`src/rtl/benes_pkg.sv`:
```
// Shared definitions for the 8x8 Benes switch-setting controller.
// Holds the network size, the FSM state encodings, the column indices of
// the 20-bit control word and a helper that finds the next free loop start.
package benes_pkg;

   localparam int N    = 8;
   localparam int LOGN = 3;
   localparam int NSW  = 20;

   typedef logic [LOGN-1:0] addr_t;

   // FSM encodings
   localparam logic [1:0] IDLE = 2'd0;
   localparam logic [1:0] L8   = 2'd1;
   localparam logic [1:0] L4   = 2'd2;
   localparam logic [1:0] WR   = 2'd3;

   // Last value of the step counter in each looping phase
   localparam logic [1:0] L8_LAST = 2'd3;
   localparam logic [1:0] L4_LAST = 2'd1;

   // Nibble index of each switch column inside the control word
   localparam int COL_IN      = 0;
   localparam int COL_SUB_IN  = 1;
   localparam int COL_MID     = 2;
   localparam int COL_SUB_OUT = 3;
   localparam int COL_OUT     = 4;

   // Lowest even input whose colour is still open; a loop always restarts
   // on an even input because partners are coloured together.
   function automatic addr_t first_free_even(input logic [N-1:0] used,
                                             input addr_t fallback);
      addr_t r;
      r = fallback;
      for (int e = N - 2; e >= 0; e -= 2) begin
         if (!used[e]) r = addr_t'(e);
      end
      return r;
   endfunction

endpackage

```
`src/rtl/benes_loop4.sv`:
```
// Looping colourer for one 4x4 Benes subnet.
// Colours the four inputs/outputs in two loop steps and reports the six
// switch bits of the subnet.
// Ports:
//   clk, areset : clock, asynchronous active-low reset
//   clear       : zero the colouring (held while the 8x8 level is routed)
//   step        : perform one loop step this cycle
//   perm        : 4 x 2-bit permutation, perm[2k+1:2k] = destination of input k
//   sw          : [1:0] input switches, [3:2] middle 2x2 (bit2 upper, bit3 lower),
//                 [5:4] output switches
module benes_loop4
   import benes_pkg::*;
(
   input  logic       clk,
   input  logic       areset,
   input  logic       clear,
   input  logic       step,
   input  logic [7:0] perm,
   output logic [5:0] sw
);

   logic [1:0] p   [4];
   logic [1:0] inv [4];
   logic [3:0] ci, co, vi;
   logic [3:0] ci_n, co_n, vi_n;
   logic [1:0] cur, cur_n;
   logic       cc, cc_n;
   logic [1:0] o, o1, j, j1;
   logic [1:0] up_in, lo_in;

   // Unpack the permutation and build its inverse
   always_comb begin
      for (int i = 0; i < 4; i++) begin
         p[i]   = perm[2*i +: 2];
         inv[i] = 2'd0;
      end
      for (int i = 0; i < 4; i++) begin
         inv[p[i]] = 2'(i);
      end
   end

   // One loop step: colour the cursor, its output pair and the input that
   // feeds the partner output, then follow the loop or start a new one
   always_comb begin
      o    = p[cur];
      o1   = o ^ 2'd1;
      j    = inv[o1];
      j1   = j ^ 2'd1;
      ci_n = ci;
      co_n = co;
      vi_n = vi;
      ci_n[cur] = cc;
      vi_n[cur] = 1'b1;
      co_n[o]   = cc;
      co_n[o1]  = ~cc;
      ci_n[j]   = ~cc;
      vi_n[j]   = 1'b1;
      ci_n[j1]  = cc;
      vi_n[j1]  = 1'b1;
      cc_n      = cc;
      cur_n     = cur;
      if (!vi[j1] && (j1 != cur)) begin
         cur_n = j1;
      end else begin
         cc_n = 1'b0;
         if (!vi_n[0])      cur_n = 2'd0;
         else if (!vi_n[2]) cur_n = 2'd2;
      end
   end

   // Colouring registers: cleared before each use, advanced one step per cycle
   always_ff @(posedge clk or negedge areset) begin
      if (!areset) begin
         ci  <= '0;
         co  <= '0;
         vi  <= '0;
         cur <= '0;
         cc  <= 1'b0;
      end else if (clear) begin
         ci  <= '0;
         co  <= '0;
         vi  <= '0;
         cur <= '0;
         cc  <= 1'b0;
      end else if (step) begin
         ci  <= ci_n;
         co  <= co_n;
         vi  <= vi_n;
         cur <= cur_n;
         cc  <= cc_n;
      end
   end

   // A middle 2x2 is crossed when its input from switch 0 heads to output 1
   always_comb begin
      up_in = ci[0] ? 2'd1 : 2'd0;
      lo_in = ci[0] ? 2'd0 : 2'd1;
      sw[1:0] = {ci[2], ci[0]};
      sw[2]   = p[up_in][1];
      sw[3]   = p[lo_in][1];
      sw[5:4] = {co[2], co[0]};
   end

endmodule

```
`src/rtl/benes_8_router.sv`:
```
// Switch-setting controller for an 8x8 rearrangeable Benes network.
// Samples a destination permutation, colours the 8x8 level with the looping
// algorithm (4 steps), routes both 4x4 subnets in parallel (2 steps) and
// writes all 20 switch controls at once.
// Ports:
//   clk      : rising-edge clock
//   areset   : asynchronous active-low reset
//   start    : route request, sampled only in IDLE
//   mp0..mp7 : destination output of input 0..7
//   state    : 20 switch controls, nibble c = column c, 0=bar 1=cross
//   done     : one-cycle pulse when state has been updated
module benes_8_router
   import benes_pkg::*;
(
   input  logic           clk,
   input  logic           areset,
   input  logic           start,
   input  logic [2:0]     mp0,
   input  logic [2:0]     mp1,
   input  logic [2:0]     mp2,
   input  logic [2:0]     mp3,
   input  logic [2:0]     mp4,
   input  logic [2:0]     mp5,
   input  logic [2:0]     mp6,
   input  logic [2:0]     mp7,
   output logic [NSW-1:0] state,
   output logic           done
);

   addr_t          mp_in [N];
   addr_t          inv_c [N];
   addr_t          mpr   [N];
   addr_t          inv   [N];
   logic [N-1:0]   ci, co, vi;
   logic [N-1:0]   ci_n, co_n, vi_n;
   addr_t          cur, cur_n;
   logic           cc, cc_n;
   addr_t          o, o1, j, j1;
   logic [1:0]     fsm;
   logic [1:0]     cnt;
   logic [7:0]     ump, dmp;
   logic [5:0]     up_sw, lo_sw;
   logic [NSW-1:0] state_c;

   // Gather the mapping inputs and build the inverse permutation
   always_comb begin
      mp_in[0] = mp0;
      mp_in[1] = mp1;
      mp_in[2] = mp2;
      mp_in[3] = mp3;
      mp_in[4] = mp4;
      mp_in[5] = mp5;
      mp_in[6] = mp6;
      mp_in[7] = mp7;
      for (int i = 0; i < N; i++) begin
         inv_c[i] = '0;
      end
      for (int i = 0; i < N; i++) begin
         inv_c[mp_in[i]] = addr_t'(i);
      end
   end

   // One 8x8 loop step; a loop closes when the partner input was already
   // coloured, and the next loop then starts on a free even input with colour 0
   always_comb begin
      o    = mpr[cur];
      o1   = o ^ 3'd1;
      j    = inv[o1];
      j1   = j ^ 3'd1;
      ci_n = ci;
      co_n = co;
      vi_n = vi;
      ci_n[cur] = cc;
      vi_n[cur] = 1'b1;
      co_n[o]   = cc;
      co_n[o1]  = ~cc;
      ci_n[j]   = ~cc;
      vi_n[j]   = 1'b1;
      ci_n[j1]  = cc;
      vi_n[j1]  = 1'b1;
      cc_n      = cc;
      cur_n     = j1;
      if (vi[j1] || (j1 == cur)) begin
         cc_n  = 1'b0;
         cur_n = first_free_even(vi_n, cur);
      end
   end

   // Sub-permutations: each input switch sends its colour-0 input to the
   // upper subnet and its colour-1 input to the lower one
   always_comb begin
      for (int k = 0; k < 4; k++) begin
         if (ci[2*k]) begin
            ump[2*k +: 2] = mpr[2*k+1][2:1];
            dmp[2*k +: 2] = mpr[2*k][2:1];
         end else begin
            ump[2*k +: 2] = mpr[2*k][2:1];
            dmp[2*k +: 2] = mpr[2*k+1][2:1];
         end
      end
   end

   benes_loop4 u_upper (
      .clk    (clk),
      .areset (areset),
      .clear  (fsm == L8),
      .step   (fsm == L4),
      .perm   (ump),
      .sw     (up_sw)
   );

   benes_loop4 u_lower (
      .clk    (clk),
      .areset (areset),
      .clear  (fsm == L8),
      .step   (fsm == L4),
      .perm   (dmp),
      .sw     (lo_sw)
   );

   // Assemble the control word: outer columns from the 8x8 colouring,
   // inner columns from the two subnets (upper subnet in the low bits)
   always_comb begin
      state_c = '0;
      state_c[4*COL_IN      +: 4] = {ci[6], ci[4], ci[2], ci[0]};
      state_c[4*COL_SUB_IN  +: 4] = {lo_sw[1:0], up_sw[1:0]};
      state_c[4*COL_MID     +: 4] = {lo_sw[3:2], up_sw[3:2]};
      state_c[4*COL_SUB_OUT +: 4] = {lo_sw[5:4], up_sw[5:4]};
      state_c[4*COL_OUT     +: 4] = {co[6], co[4], co[2], co[0]};
   end

   // Controller FSM and 8x8 colouring registers
   always_ff @(posedge clk or negedge areset) begin
      if (!areset) begin
         fsm   <= IDLE;
         cnt   <= '0;
         state <= '0;
         done  <= 1'b0;
         ci    <= '0;
         co    <= '0;
         vi    <= '0;
         cur   <= '0;
         cc    <= 1'b0;
         for (int i = 0; i < N; i++) begin
            mpr[i] <= '0;
            inv[i] <= '0;
         end
      end else begin
         done <= 1'b0;
         case (fsm)
            IDLE: begin
               if (start) begin
                  for (int i = 0; i < N; i++) begin
                     mpr[i] <= mp_in[i];
                     inv[i] <= inv_c[i];
                  end
                  ci  <= '0;
                  co  <= '0;
                  vi  <= '0;
                  cur <= '0;
                  cc  <= 1'b0;
                  cnt <= '0;
                  fsm <= L8;
               end
            end
            L8: begin
               ci  <= ci_n;
               co  <= co_n;
               vi  <= vi_n;
               cur <= cur_n;
               cc  <= cc_n;
               cnt <= cnt + 2'd1;
               if (cnt == L8_LAST) begin
                  cnt <= '0;
                  fsm <= L4;
               end
            end
            L4: begin
               cnt <= cnt + 2'd1;
               if (cnt == L4_LAST) begin
                  cnt <= '0;
                  fsm <= WR;
               end
            end
            default: begin
               state <= state_c;
               done  <= 1'b1;
               fsm   <= IDLE;
            end
         endcase
      end
   end

endmodule

```
`config.mk`:
```
export PLATFORM = asap7
export DESIGN_NAME = benes_8_router
export DESIGN_NICKNAME = d
export VERILOG_FILES = /design/src/rtl/benes_pkg.sv /design/src/rtl/benes_loop4.sv /design/src/rtl/benes_8_router.sv
export SDC_FILE = /design/constraint.sdc
export NUM_CORES = 1
export LEC_CHECK = 0
export ABC_AREA = 1
export ABC_CLOCK_PERIOD_IN_PS = 450
export BUFFER_PORTS_ARGS = -buffer_cell BUFx2_ASAP7_75t_R
export CORE_MARGIN = 1
export CORE_UTILIZATION = 50
export CORNER = TC
export CTS_CLUSTER_DIAMETER = 5
export CTS_CLUSTER_SIZE = 28
export DETAILED_ROUTE_END_ITERATION = 12
export GPL_TIMING_DRIVEN = 0
export PLACE_DENSITY = 0.8
export SETUP_SLACK_MARGIN = 40.0
export SLEW_MARGIN = 40
export SYNTH_ARGS = -nofsm -noshare
export SYNTH_HDL_FRONTEND = slang
export SYNTH_SLANG_ARGS = --single-unit
```
`constraint.sdc`:
```
# times in ps, capacitances in fF
create_clock -name clk -period 450 [get_ports clk]
set_input_delay 90 -clock clk [delete_from_list [all_inputs] [get_ports clk]]
set_output_delay 90 -clock clk [all_outputs]
set_load 2 [all_outputs]
```
==> results of run 1 <==
[cells in the mapped netlist]
library cell               n
INVx1_ASAP7_75t_R        186
NOR2x1_ASAP7_75t_R       151
DFFASRHQNx1_ASAP7_75t_R  112
NAND2x1_ASAP7_75t_R       92
OAI21x1_ASAP7_75t_R       79
AO21x1_ASAP7_75t_R        77
AOI21x1_ASAP7_75t_R       68
AND3x1_ASAP7_75t_R        49
AND2x2_ASAP7_75t_R        30
AOI22x1_ASAP7_75t_R       28
OR3x1_ASAP7_75t_R         23
BUFx2_ASAP7_75t_R         22
AO32x1_ASAP7_75t_R        17
NAND3x1_ASAP7_75t_R       14
AO221x1_ASAP7_75t_R       11
NOR3x1_ASAP7_75t_R        10
XOR2x2_ASAP7_75t_R        10
OA21x2_ASAP7_75t_R         9
AO22x1_ASAP7_75t_R         8
NAND2x2_ASAP7_75t_R        8
OR4x1_ASAP7_75t_R          8
NOR2x2_ASAP7_75t_R         6
BUFx3_ASAP7_75t_R          5
BUFx12f_ASAP7_75t_R        4
OAI22x1_ASAP7_75t_R        4
AND4x1_ASAP7_75t_R         3
AND3x2_ASAP7_75t_R         2
INVx8_ASAP7_75t_R          2
NAND3x2_ASAP7_75t_R        2
OA211x2_ASAP7_75t_R        2
AO21x2_ASAP7_75t_R         1
BUFx4f_ASAP7_75t_R         1
BUFx6f_ASAP7_75t_R         1
INVx3_ASAP7_75t_R          1
INVx6_ASAP7_75t_R          1
TIEHIx1_ASAP7_75t_R        1
XOR2x1_ASAP7_75t_R         1
[layout make-up]
class	instances	area, sq um
fill	1230	97.5
sequential	112	42.5
multi-input combinational	713	77.3
buffer	33	4.05
inverter	190	9.04
tie	112	4.90
clock inverter	7	1.44
tap	118	3.44
timing repair buffer	143	13.6
clock buffer	9	0.919
[per-layer routing]
metal  global-route usage, %  vias up  share of wire [%]
M1                         -     3863                  -
M2                      26.0     5550                 36
M3                      23.2      679                 52
M4                      1.91       30                 10
M5                      1.81        0                1.4
M6                         0        0                  0
M7                         0        -                  0
[through the flow]
step	instances	utilization, %	area, sq um	worst slack (ps)	hold WS (ps)
floorplan	1160	-	134	-17.0	58.2
global placement	1325	55.4	141	-61.5	60.6
detailed placement	1327	55.7	142	-62.4	61.0
CTS	1424	60.9	155	-20.0	19.7
global route	1437	61.7	157	-44.7	15.4
finish	1437	61.7	157	-30.7	17.3
[timing repair]
action | 4_1_cts | 5_1_grt
pin swaps | 66 | 52
setup buffers | 77 | 13
endpoints found under the setup margin | 20 | 14
gates cloned | 4 | 0
resized for setup | 70 | 17
[critical path: stages (launching register included)]
cell                     delay, ps
DFFASRHQNx1_ASAP7_75t_R         71
BUFx12_ASAP7_75t_R              35
INVx11_ASAP7_75t_R              11
NAND2x2_ASAP7_75t_R             13
AND3x2_ASAP7_75t_R              34
NOR2x2_ASAP7_75t_R              19
BUFx6f_ASAP7_75t_R              27
BUFx6f_ASAP7_75t_R              20
AOI21x1_ASAP7_75t_R             12
OAI21x1_ASAP7_75t_R             15
NAND2x2_ASAP7_75t_R             25
NOR2x2_ASAP7_75t_R              28
XOR2x1_ASAP7_75t_R              34
NAND3x2_ASAP7_75t_R             28
BUFx3_ASAP7_75t_R               25
NAND3x1_ASAP7_75t_R             11
AOI21x1_ASAP7_75t_R             14
NAND2x1_ASAP7_75t_R             16
NAND2x2_ASAP7_75t_R             14
[registers in the layout, summed over array words and instances (netlist names), 3 cells and up]
signal	cells
ci	4
co	4
cur	3
inv	24
mpr	24
state	20
u_lower.vi	4
u_upper.vi	4
vi	8
[kinds of logic (layout without fill, tap and decap cells)]
logic type | Yosys count | after routing
simple gates | 398 | 398
other cells | 1 | 112
buf+inv | 223 | 382
xor+xnor | 11 | 11
flops | 112 | 112
compound gates | 304 | 304
[worst max-delay path by stage]
| stage | cells after the start | slack (ps) | from | end |
|---|---|---|---|---|
| detailed placement | 16 | -62 | cur[1] | cur[1] |
| global placement | 17 | -62 | cur[2] | cur[1] |
| CTS | 17 | -20 | cur[0] | cur[2] |
| finish | 18 | -31 | cur[0] | cur[1] |
| global route | 17 | -45 | cur[0] | cur[1] |
| floorplan | 17 | -17 | cur[2] | cur[1] |
[cells in the final DEF, fill, tap and decap left out, drive strengths merged, types with 8 or more instances in the layout]
cell type	instances
AND2	30
AND3	51
AO21	78
AO22	8
AO221	11
AO32	17
AOI21	68
AOI22	28
BUF	185
DFFASRHQN	112
INV	194
NAND2	100
NAND3	16
NOR2	157
NOR3	10
OA21	9
OAI21	79
OR3	23
OR4	8
TIEHI	112
XOR2	11
==> flow_results.xml, run 1 <==
<?xml version="1.0" encoding="UTF-8"?>
<metrics>
  <group name="yosys">
    <metric name="yosys.area_share.xor_xnor" unit="%">1.38</metric>
    <metric name="synth.distinct_cells" unit="">37</metric>
    <metric name="syn-cell-area" unit="sq um">129</metric>
    <metric name="combinational_family_with_the_most_area_after_synthesis" unit="">simple AND/OR/NAND/NOR gates</metric>
    <metric name="yosys_register_bits" unit="">112</metric>
    <metric name="synth-seq-area-share" unit="%">33.0</metric>
    <metric name="yosys.area.top_type" unit="">DFFASRHQNx1_ASAP7_75t_R</metric>
    <metric name="synth-compound-area-share" unit="%">26.8</metric>
    <metric name="syn_area_per_cell" unit="sq um">0.123</metric>
    <metric name="synth_simple_gate_area_share" unit="%">29.5</metric>
    <metric name="syn-instance-count" unit="">1049</metric>
    <metric name="post_synth_fa_ha_maj_area_fraction" unit="%">0</metric>
    <metric name="netlist.area_leader.share" unit="%">33.0</metric>
    <metric name="synth_area_leaders" unit="">DFFASRHQNx1_ASAP7_75t_R (33%), NOR2x1_ASAP7_75t_R (10%), OAI21x1_ASAP7_75t_R (7.2%), INVx1_ASAP7_75t_R (6.3%), NAND2x1_ASAP7_75t_R (6.3%)</metric>
    <metric name="synth.yosys.warnings" unit="">1</metric>
  </group>
  <group name="die">
    <metric name="die-area" unit="sq um">325</metric>
    <metric name="placeableCoreArea" unit="sq um">255</metric>
    <metric name="floorplan_die_width" unit="um">18.0</metric>
    <metric name="boundaryPins" unit="">48</metric>
    <metric name="rows" unit="">59</metric>
    <metric name="starting_density_of_the_core" unit="%">50.5</metric>
    <metric name="dieHeight" unit="um">18.0</metric>
  </group>
  <group name="global_routing">
    <metric name="number_of_global_route_vias_before_repair" unit="">9157</metric>
    <metric name="gr-total-overflow" unit="">0</metric>
    <metric name="grt_util_all_layers" unit="%">10.9</metric>
    <metric name="global_route_wire_length_before_repair" unit="um">4590</metric>
    <metric name="grt_start_max_net_pins" unit="">42</metric>
  </group>
  <group name="drt">
    <metric name="drt-m2-wl" unit="um">1060</metric>
    <metric name="drcViolationCount" unit="">0</metric>
    <metric name="viasPerCell" unit="">7.04</metric>
    <metric name="drt.antenna.violating_nets" unit="">0</metric>
    <metric name="drtIter0Drc" unit="">227</metric>
    <metric name="routed_wl" unit="um">2910</metric>
    <metric name="dr_total_vias" unit="">10100</metric>
    <metric name="m4RoutedLength" unit="um">300</metric>
    <metric name="routed-wl-m3" unit="um">1500</metric>
    <metric name="post_drt_wl_per_cell" unit="um">2.02</metric>
    <metric name="drt_first_pass_iters" unit="">4</metric>
  </group>
  <group name="cells_and_area">
    <metric name="post_route_cells_drive_above_1_share" unit="%">26.0</metric>
    <metric name="area_growth" unit="%">22.1</metric>
    <metric name="layout.nets" unit="">1341</metric>
    <metric name="antenna_cell_count" unit="">0</metric>
  </group>
  <group name="timing">
    <metric name="timing.final.max_slew_violations" unit="">0</metric>
    <metric name="period_minus_ws_final" unit="ps">481</metric>
    <metric name="timing.final.crit_share" unit="%">107</metric>
    <metric name="totalNegativeSetupSlack" unit="ps">-73.4</metric>
    <metric name="finalClockSkew" unit="ps">7.43</metric>
    <metric name="postLayoutSetupSlackWorst" unit="ps">-30.7</metric>
    <metric name="max_slew.worst_pin.slew" unit="ps">108</metric>
    <metric name="rsz0062_at_grt" unit="">true</metric>
    <metric name="finalSetupViolations" unit="">3</metric>
    <metric name="final_hold_viol_count" unit="">0</metric>
    <metric name="worst_slew_margin" unit="%">66.3</metric>
    <metric name="max_freq" unit="MHz">2080</metric>
  </group>
  <group name="clocking">
    <metric name="clock_buffers_created_by_tritoncts" unit="">9</metric>
    <metric name="cts_tree" unit="">built</metric>
    <metric name="clk_latency" unit="ps">72</metric>
    <metric name="clockRootBuffer" unit="">BUFx4_ASAP7_75t_R</metric>
    <metric name="cts-hold-fix-buffers" unit="">0</metric>
    <metric name="cts_buffer_depth" unit="">2</metric>
    <metric name="reg_clk_slew_reported_paths" unit="ps">41</metric>
    <metric name="clock-sinks" unit="">112</metric>
    <metric name="clock_tree.htree_level_count" unit="">3</metric>
  </group>
  <group name="critical_path">
    <metric name="depth_of_the_worst_register_to_register_path" unit="">18</metric>
    <metric name="worstSetupPathType" unit="">flop to flop</metric>
    <metric name="cp.arrival" unit="ps">535</metric>
    <metric name="worstReg2RegEnd" unit="">cur[1]</metric>
    <metric name="reg2reg_slack" unit="ps">-31</metric>
    <metric name="r2r_start" unit="">cur[0]</metric>
    <metric name="critical_path.endpoint_type" unit="">flop</metric>
    <metric name="worst_setup_path_start_kind" unit="">flop</metric>
    <metric name="cp_max_fo" unit="">7</metric>
    <metric name="cp.required" unit="ps">504</metric>
  </group>
  <group name="outcome">
    <metric name="run_status" unit="">complete, but fails checks</metric>
    <metric name="failed_checks" unit="">setup timing</metric>
  </group>
  <group name="flow_run">
    <metric name="count_of_maximum_capacitance_violations" unit="">0</metric>
  </group>
  <group name="placed_design">
    <metric name="dp_hpwl" unit="um">2170</metric>
    <metric name="io_buffer_count" unit="">47</metric>
    <metric name="gp_congestion" unit="">0.568</metric>
  </group>
  <group name="min_path">
    <metric name="class_of_the_tightest_hold_or_removal_check" unit="">input port to asynchronous set/reset pin</metric>
  </group>
</metrics>
Power of run 1 is left out: the tool's default activity adds up to more than one toggle a clock period on the data nets, which glitch-free logic cannot reach.
==> run 2: changes to the inputs <==
- CORE_UTILIZATION: 50 -> 45
- HOLD_SLACK_MARGIN: unset -> 10.0
- PLACE_DENSITY: 0.8 -> 0.74
==> run 2 against run 1 <==
The flow still finishes with violations (setup timing). Die area is 9.9% higher. Worst hold slack gained 1.4 ps. Core utilization down 6.8 points. Flip-flop and latch count unchanged. Routed wire length shrank 1.2%. Worst setup slack gained 2.3 ps. Maximum frequency rose by 0.48%. Cell count did not move. Cell area fell by 1.4%. Global-route usage is 1.1 points lower. First-iteration DRC count rose by 9.3%. Critical path type unchanged.
==> flow_results.xml, run 2 (same netlist as run 1, synthesis figures left out) <==
<?xml version="1.0" encoding="UTF-8"?>
<metrics>
  <group name="placed_design">
    <metric name="io_buffer_count" unit="">47</metric>
    <metric name="dp_hpwl" unit="um">2170</metric>
    <metric name="postPlaceCellArea" unit="sq um">142</metric>
    <metric name="gp_congestion" unit="">0.580</metric>
    <metric name="pre_cts_slack" unit="ps">-68.2</metric>
  </group>
  <group name="critical_path">
    <metric name="worstReg2RegEnd" unit="">cur[2]</metric>
    <metric name="cp.required" unit="ps">503</metric>
    <metric name="crit_slowest_cell" unit="">DFFASRHQNx1_ASAP7_75t_R</metric>
    <metric name="worst_setup_path_start_kind" unit="">flop</metric>
    <metric name="reg2reg_slack" unit="ps">-28</metric>
    <metric name="depth_of_the_worst_register_to_register_path" unit="">19</metric>
    <metric name="path_cells" unit="">BUFx12 &gt; BUFx6f &gt; NOR2x2 &gt; INVx1 &gt; AOI21x1 &gt; OAI21x1 &gt; NAND2x2 &gt; NOR2x2 &gt; OAI21x1 &gt; NAND2x1 &gt; NOR2x2 &gt; NAND2x2 &gt; AND3x4 &gt; NOR2x2 &gt; INVx1 &gt; AOI21x1 &gt; AOI21x1 &gt; NAND2x1 &gt; NAND2x2</metric>
    <metric name="r2r_start" unit="">cur[0]</metric>
    <metric name="worstSetupPathType" unit="">flop to flop</metric>
    <metric name="cp_max_fo" unit="">9</metric>
    <metric name="critical_path.endpoint_type" unit="">flop</metric>
    <metric name="cp.arrival" unit="ps">532</metric>
    <metric name="cpPeakStageDelay" unit="ps">65</metric>
    <metric name="crit_top_cell" unit="">NOR2x2_ASAP7_75t_R</metric>
  </group>
  <group name="timing">
    <metric name="timing.final.max_slew_violations" unit="">0</metric>
    <metric name="timing.final.crit_share" unit="%">106</metric>
    <metric name="finalSetupViolations" unit="">3</metric>
    <metric name="period_minus_ws_final" unit="ps">478</metric>
    <metric name="finalClockSkew" unit="ps">7.07</metric>
    <metric name="final_hold_viol_count" unit="">0</metric>
    <metric name="max_freq" unit="MHz">2090</metric>
    <metric name="worst_slew_margin" unit="%">68.0</metric>
    <metric name="rsz0062_at_grt" unit="">true</metric>
    <metric name="postLayoutSetupSlackWorst" unit="ps">-28.4</metric>
    <metric name="max_slew.worst_pin.slew" unit="ps">102</metric>
  </group>
  <group name="die">
    <metric name="boundaryPins" unit="">48</metric>
    <metric name="die-area" unit="sq um">358</metric>
    <metric name="floorplan_die_width" unit="um">18.9</metric>
    <metric name="starting_density_of_the_core" unit="%">45.6</metric>
    <metric name="dieHeight" unit="um">18.9</metric>
    <metric name="rows" unit="">62</metric>
    <metric name="placeableCoreArea" unit="sq um">282</metric>
  </group>
  <group name="global_routing">
    <metric name="global_route_wire_length_before_repair" unit="um">4550</metric>
    <metric name="grt_util_all_layers" unit="%">9.76</metric>
    <metric name="gr-total-overflow" unit="">0</metric>
    <metric name="number_of_global_route_vias_before_repair" unit="">8949</metric>
    <metric name="grt_start_max_net_pins" unit="">45</metric>
  </group>
  <group name="cells_and_area">
    <metric name="mostFrequentLayoutCell" unit="">INVx1_ASAP7_75t_R</metric>
    <metric name="post_route_cells_drive_above_1_share" unit="%">24.3</metric>
    <metric name="reg_top3" unit="">inv x24, mpr x24, state x20</metric>
    <metric name="fin_area" unit="sq um">155</metric>
    <metric name="antenna_cell_count" unit="">0</metric>
    <metric name="layout_common_cells" unit="">INVx1_ASAP7_75t_R (170), NOR2x1_ASAP7_75t_R (133), DFFASRHQNx1_ASAP7_75t_R (112), TIEHIx1_ASAP7_75t_R (112), BUFx3_ASAP7_75t_R (80)</metric>
    <metric name="layout.nets" unit="">1335</metric>
    <metric name="area_growth" unit="%">20.4</metric>
  </group>
  <group name="clocking">
    <metric name="cts_tree" unit="">built</metric>
    <metric name="cts_buffer_depth" unit="">2</metric>
    <metric name="clock_buffers_created_by_tritoncts" unit="">9</metric>
    <metric name="clockRootBuffer" unit="">BUFx4_ASAP7_75t_R</metric>
    <metric name="clk_latency" unit="ps">72</metric>
    <metric name="reg_clk_slew_reported_paths" unit="ps">34</metric>
    <metric name="cts-hold-fix-buffers" unit="">0</metric>
    <metric name="clock_tree.htree_level_count" unit="">3</metric>
    <metric name="clock-sinks" unit="">112</metric>
  </group>
  <group name="drt">
    <metric name="drt.antenna.violating_nets" unit="">0</metric>
    <metric name="dr_total_vias" unit="">9890</metric>
    <metric name="routed_wl" unit="um">2870</metric>
    <metric name="post_drt_wl_per_cell" unit="um">2.00</metric>
    <metric name="drcViolationCount" unit="">0</metric>
    <metric name="viasPerCell" unit="">6.88</metric>
    <metric name="drtIter0Drc" unit="">248</metric>
    <metric name="drt_first_pass_iters" unit="">6</metric>
  </group>
  <group name="flow_run">
    <metric name="count_of_maximum_capacitance_violations" unit="">0</metric>
  </group>
  <group name="min_path">
    <metric name="class_of_the_tightest_hold_or_removal_check" unit="">input port to asynchronous set/reset pin</metric>
  </group>
  <group name="outcome">
    <metric name="run_status" unit="">complete, but fails checks</metric>
    <metric name="failed_checks" unit="">setup timing</metric>
  </group>
</metrics>
[run 2: per-stage QoR]
| step | setup TNS [ps] | std cells | util (%) | hold slack, ps |
|---|---|---|---|---|
| 4_1_cts | -54.4 | 1419 | 54.0 | 19.9 |
| 2_1_floorplan | -48.9 | 1160 | - | 58.2 |
| 5_1_grt | -122 | 1437 | 54.9 | 15.0 |
| 3_5_place_dp | -227 | 1333 | 50.4 | 60.7 |
| 6_report | -67.8 | 1437 | 54.9 | 18.7 |
| 3_3_place_gp | -213 | 1331 | 50.1 | 60.9 |
[run 2: routing by layer]
layer,part of all wire (%),vias to the layer above,wire [um],GRT usage (%)
M3,52,595,1480,20.4
M6,0,0,0,0
M2,37,5411,1070,23.6
M1,-,3852,-,-
M5,0.98,0,28,1.20
M4,10,32,293,2.13
M7,0,-,0,0
[run 2: worst max path at each step]
stage	startpoint	endpoint	cells after the start
2_1_floorplan	cur[2]	cur[1]	17
3_5_place_dp	cur[2]	cur[1]	17
3_3_place_gp	cur[2]	cur[1]	17
4_1_cts	cur[0]	cur[2]	18
6_report	cur[0]	cur[2]	19
5_1_grt	cur[0]	cur[2]	19
[run 2: area by class of cell]
type	instances	area (sq um)
Clock inverter	6	0.860
Clock buffer	10	0.991
Fill cell	1456	127
Timing Repair Buffer	137	12.6
Multi-Input combinational cell	713	76.7
Buffer	33	3.78
Inverter	190	8.94
Sequential cell	112	42.5
Tap cell	124	3.62
Tie cell	112	4.90
[run 2: timing repair]
| action | CTS | global route |
|---|---|---|
| gates resized for setup | 40 | 21 |
| cloned | 1 | 1 |
| setup buffers | 69 | 17 |
| pin swaps | 44 | 16 |
| endpoints found under the setup margin | 21 | 16 |
[run 2: worst max-delay path: cells and delay by family, from the launching register on]
family / cells / cell delay (ps)
buf+inv: 4 / 84
flops: 1 / 65
compound gates: 5 / 80
simple gates: 10 / 222
Power of run 2 is left out for the same reason.
==> run 3: changes to the inputs <==
- SKIP_LAST_GASP: unset -> 1
- SYNTH_HIERARCHICAL: unset -> 1
- SYNTH_MINIMUM_KEEP_SIZE: unset -> 0
==> run 3 against run 2 <==
Worst setup slack lost 9.2 ps. Non-clock buffer count grew 53. The flow still finishes with violations (setup timing). First-iteration DRC count decreased by 25%. Register-to-register slack worse by 9 ps. Global-route usage shrank 0.15 points. Area after synthesis grew 8.0%. Die area grew 7.1%. Synthesized cell count increased by 12%. Maximum frequency is 1.9% lower. Largest cell class unchanged.
==> flow_results.xml, run 3 <==
<?xml version="1.0" encoding="UTF-8"?>
<metrics>
  <group name="yosys">
    <metric name="synth.distinct_cells" unit="">36</metric>
    <metric name="synthArstFlopShare" unit="%">100</metric>
    <metric name="netlist.area_leader.share" unit="%">30.6</metric>
    <metric name="syn_area_per_cell" unit="sq um">0.119</metric>
    <metric name="yosys.area.top_type" unit="">DFFASRHQNx1_ASAP7_75t_R</metric>
    <metric name="yosys_register_bits" unit="">112</metric>
    <metric name="yosys_most_used_dff" unit="">DFFASRHQNx1_ASAP7_75t_R</metric>
    <metric name="synth-seq-area-share" unit="%">30.6</metric>
    <metric name="syn-instance-count" unit="">1172</metric>
    <metric name="top_post_synthesis_cells_by_count" unit="">INVx1_ASAP7_75t_R (197), NOR2x1_ASAP7_75t_R (183), DFFASRHQNx1_ASAP7_75t_R (112)</metric>
    <metric name="synth_area_leaders" unit="">DFFASRHQNx1_ASAP7_75t_R (31%), NOR2x1_ASAP7_75t_R (12%), AOI21x1_ASAP7_75t_R (7.6%), OAI21x1_ASAP7_75t_R (7.5%), AO21x1_ASAP7_75t_R (6.9%)</metric>
    <metric name="syn-cell-area" unit="sq um">139</metric>
    <metric name="most_frequent_cell_after_synthesis" unit="">INVx1_ASAP7_75t_R</metric>
    <metric name="synth.yosys.warnings" unit="">34</metric>
  </group>
  <group name="critical_path">
    <metric name="r2r_start" unit="">cur[0]</metric>
    <metric name="cp_max_fo" unit="">6</metric>
    <metric name="cp.required" unit="ps">503</metric>
    <metric name="critical_path.endpoint_type" unit="">flop</metric>
    <metric name="depth_of_the_worst_register_to_register_path" unit="">22</metric>
    <metric name="worstSetupPathType" unit="">flop to flop</metric>
    <metric name="reg2reg_slack" unit="ps">-38</metric>
    <metric name="worst_setup_path_start_kind" unit="">flop</metric>
    <metric name="cp.arrival" unit="ps">541</metric>
    <metric name="worstReg2RegEnd" unit="">cur[2]</metric>
  </group>
  <group name="clocking">
    <metric name="clockRootBuffer" unit="">BUFx4_ASAP7_75t_R</metric>
    <metric name="clk_latency" unit="ps">72</metric>
    <metric name="clock_tree.htree_level_count" unit="">3</metric>
    <metric name="reg_clk_slew_reported_paths" unit="ps">32</metric>
    <metric name="clock_buffers_created_by_tritoncts" unit="">9</metric>
    <metric name="cts_tree" unit="">built</metric>
    <metric name="cts-hold-fix-buffers" unit="">0</metric>
    <metric name="cts_buffer_depth" unit="">2</metric>
    <metric name="clock-sinks" unit="">112</metric>
  </group>
  <group name="timing">
    <metric name="worst_slew_margin" unit="%">67.2</metric>
    <metric name="rsz0062_at_grt" unit="">true</metric>
    <metric name="timing.final.crit_share" unit="%">108</metric>
    <metric name="max_freq" unit="MHz">2050</metric>
    <metric name="finalClockSkew" unit="ps">7.98</metric>
    <metric name="fin_worst_hold_slack" unit="ps">21.1</metric>
    <metric name="period_minus_ws_final" unit="ps">488</metric>
    <metric name="postLayoutSetupSlackWorst" unit="ps">-37.6</metric>
    <metric name="max_slew.worst_pin.slew" unit="ps">105</metric>
    <metric name="timing.final.max_slew_violations" unit="">0</metric>
    <metric name="final_hold_viol_count" unit="">0</metric>
    <metric name="finalSetupViolations" unit="">3</metric>
  </group>
  <group name="die">
    <metric name="boundaryPins" unit="">48</metric>
    <metric name="floorplan_die_width" unit="um">19.6</metric>
    <metric name="die-area" unit="sq um">383</metric>
    <metric name="rows" unit="">64</metric>
    <metric name="starting_density_of_the_core" unit="%">46.0</metric>
    <metric name="placeableCoreArea" unit="sq um">302</metric>
    <metric name="dieHeight" unit="um">19.6</metric>
  </group>
  <group name="drt">
    <metric name="drt_first_pass_iters" unit="">4</metric>
    <metric name="drcViolationCount" unit="">0</metric>
    <metric name="viasPerCell" unit="">6.68</metric>
    <metric name="dr_total_vias" unit="">10700</metric>
    <metric name="routed-wl-m3" unit="um">1640</metric>
    <metric name="drtIter0Drc" unit="">186</metric>
    <metric name="m4RoutedLength" unit="um">256</metric>
    <metric name="post_drt_wl_per_cell" unit="um">1.89</metric>
    <metric name="routed_wl" unit="um">3040</metric>
    <metric name="drt.antenna.violating_nets" unit="">0</metric>
    <metric name="drt-m2-wl" unit="um">1110</metric>
  </group>
  <group name="placed_design">
    <metric name="io_buffer_count" unit="">47</metric>
    <metric name="dp_hpwl" unit="um">2310</metric>
    <metric name="gp_congestion" unit="">0.575</metric>
    <metric name="postPlaceCellArea" unit="sq um">153</metric>
  </group>
  <group name="cells_and_area">
    <metric name="layout_common_cells" unit="">INVx1_ASAP7_75t_R (178), NOR2x1_ASAP7_75t_R (152), DFFASRHQNx1_ASAP7_75t_R (112), TIEHIx1_ASAP7_75t_R (112), BUFx3_ASAP7_75t_R (108)</metric>
    <metric name="fin_area" unit="sq um">171</metric>
    <metric name="area_growth" unit="%">23.4</metric>
    <metric name="final_util" unit="%">56.7</metric>
    <metric name="antenna_cell_count" unit="">0</metric>
    <metric name="area.sequential" unit="sq um">42.5</metric>
    <metric name="fill_cell_count" unit="">1489</metric>
    <metric name="mostFrequentLayoutCell" unit="">INVx1_ASAP7_75t_R</metric>
    <metric name="post_route_cells_drive_above_1_share" unit="%">26.6</metric>
    <metric name="layout.nets" unit="">1501</metric>
    <metric name="reg_top3" unit="">inv x24, mpr x24, state x20</metric>
    <metric name="total_area_of_multi_input_combinational_cells" unit="sq um">86.1</metric>
  </group>
  <group name="outcome">
    <metric name="failed_checks" unit="">setup timing</metric>
    <metric name="run_status" unit="">complete, but fails checks</metric>
  </group>
  <group name="global_routing">
    <metric name="number_of_global_route_vias_before_repair" unit="">9901</metric>
    <metric name="grt_start_max_net_pins" unit="">44</metric>
    <metric name="global_route_wire_length_before_repair" unit="um">4840</metric>
    <metric name="grt_util_all_layers" unit="%">9.60</metric>
    <metric name="gr-total-overflow" unit="">0</metric>
  </group>
  <group name="min_path">
    <metric name="class_of_the_tightest_hold_or_removal_check" unit="">input port to asynchronous set/reset pin</metric>
  </group>
  <group name="flow_run">
    <metric name="count_of_maximum_capacitance_violations" unit="">0</metric>
  </group>
</metrics>
==> run 3: cell count changes in the layout (fill, tap and decap cells not counted), sizes merged, moves of 11 or more <==
cell | previous run | this run
AOI21 | 68 | 90
INV | 195 | 213
AO21 | 78 | 110
BUF | 180 | 235
NAND2 | 100 | 124
NOR2 | 157 | 191
AO221 | 11 | 0
==> run 3: worst max-delay path, stage by stage (launching register included) <==
cell and delay [ps]:
DFFASRHQNx1_ASAP7_75t_R 69, BUFx6f_ASAP7_75t_R 28, BUFx6f_ASAP7_75t_R 19, NOR2x2_ASAP7_75t_R 12, INVx2_ASAP7_75t_R 9, AOI21x1_ASAP7_75t_R 13
OAI21x1_ASAP7_75t_R 25, NAND2x2_ASAP7_75t_R 23, BUFx6f_ASAP7_75t_R 24, BUFx12f_ASAP7_75t_R 21, NOR2x2_ASAP7_75t_R 9, OAI21x1_ASAP7_75t_R 24
NAND2x2_ASAP7_75t_R 21, NOR2x2_ASAP7_75t_R 19, BUFx6f_ASAP7_75t_R 20, NAND2x1_ASAP7_75t_R 9, AOI21x1_ASAP7_75t_R 14, NOR2x1_ASAP7_75t_R 19
NAND2x2_ASAP7_75t_R 15, OAI21x1_ASAP7_75t_R 15, OAI21x1_ASAP7_75t_R 25, NAND2x1_ASAP7_75t_R 15, NAND2x1_ASAP7_75t_R 15
==> run 3: worst max-delay path by stage <==
stage	start	endpoint	slack, ps	cells after the start
floorplan	cur[0]	cur[1]	-16	18
global placement	cur[0]	cur[1]	-63	20
global route	cur[0]	cur[2]	-50	21
CTS	cur[0]	cur[2]	-30	21
finish	cur[0]	cur[2]	-38	22
detailed placement	cur[0]	cur[1]	-65	18
==> run 3: cell families after synthesis <==
group           count (synthesis)  share of synthesized area, %
compound gates                339                          26.8
other cells                     3                        0.0944
xor+xnor                        4                         0.462
flops                         112                          30.6
buf+inv                       250                          9.80
simple gates                  464                          32.3
==> run 3: metrics by stage <==
step	setup slack [ps]	std cells	TNS, ps
floorplan	-16.1	1281	-40.4
global placement	-63.0	1456	-197
detailed placement	-64.9	1458	-210
CTS	-30.1	1561	-83.8
global route	-49.6	1607	-137
finish	-37.6	1607	-100
==> run 3: area by class of cell <==
cell class,count,area share [%]
Sequential cell,112,24.8
Buffer,41,2.83
Multi-Input combinational cell,807,50.2
Tie cell,112,2.86
Clock buffer,12,0.842
Clock inverter,4,0.247
Tap cell,128,2.18
Inverter,209,5.73
Timing Repair Buffer,182,10.4
==> run 3: what timing repair did <==
item | 4_1_cts | 5_1_grt
setup buffers | 85 | 46
gates resized for setup | 73 | 30
pin swaps | 63 | 63
endpoints found under the setup margin | 23 | 18
gates cloned | 2 | 0
==> run 3: layer usage <==
metal	vias to the layer above	track usage, %	part of all wire [%]
M4	31	1.91	8.4
M1	4276	-	-
M7	-	0	0
M3	518	21.3	54
M2	5913	21.7	36
M6	0	0	0
M5	0	1.40	1.2
Power of run 3 is left out for the same reason.
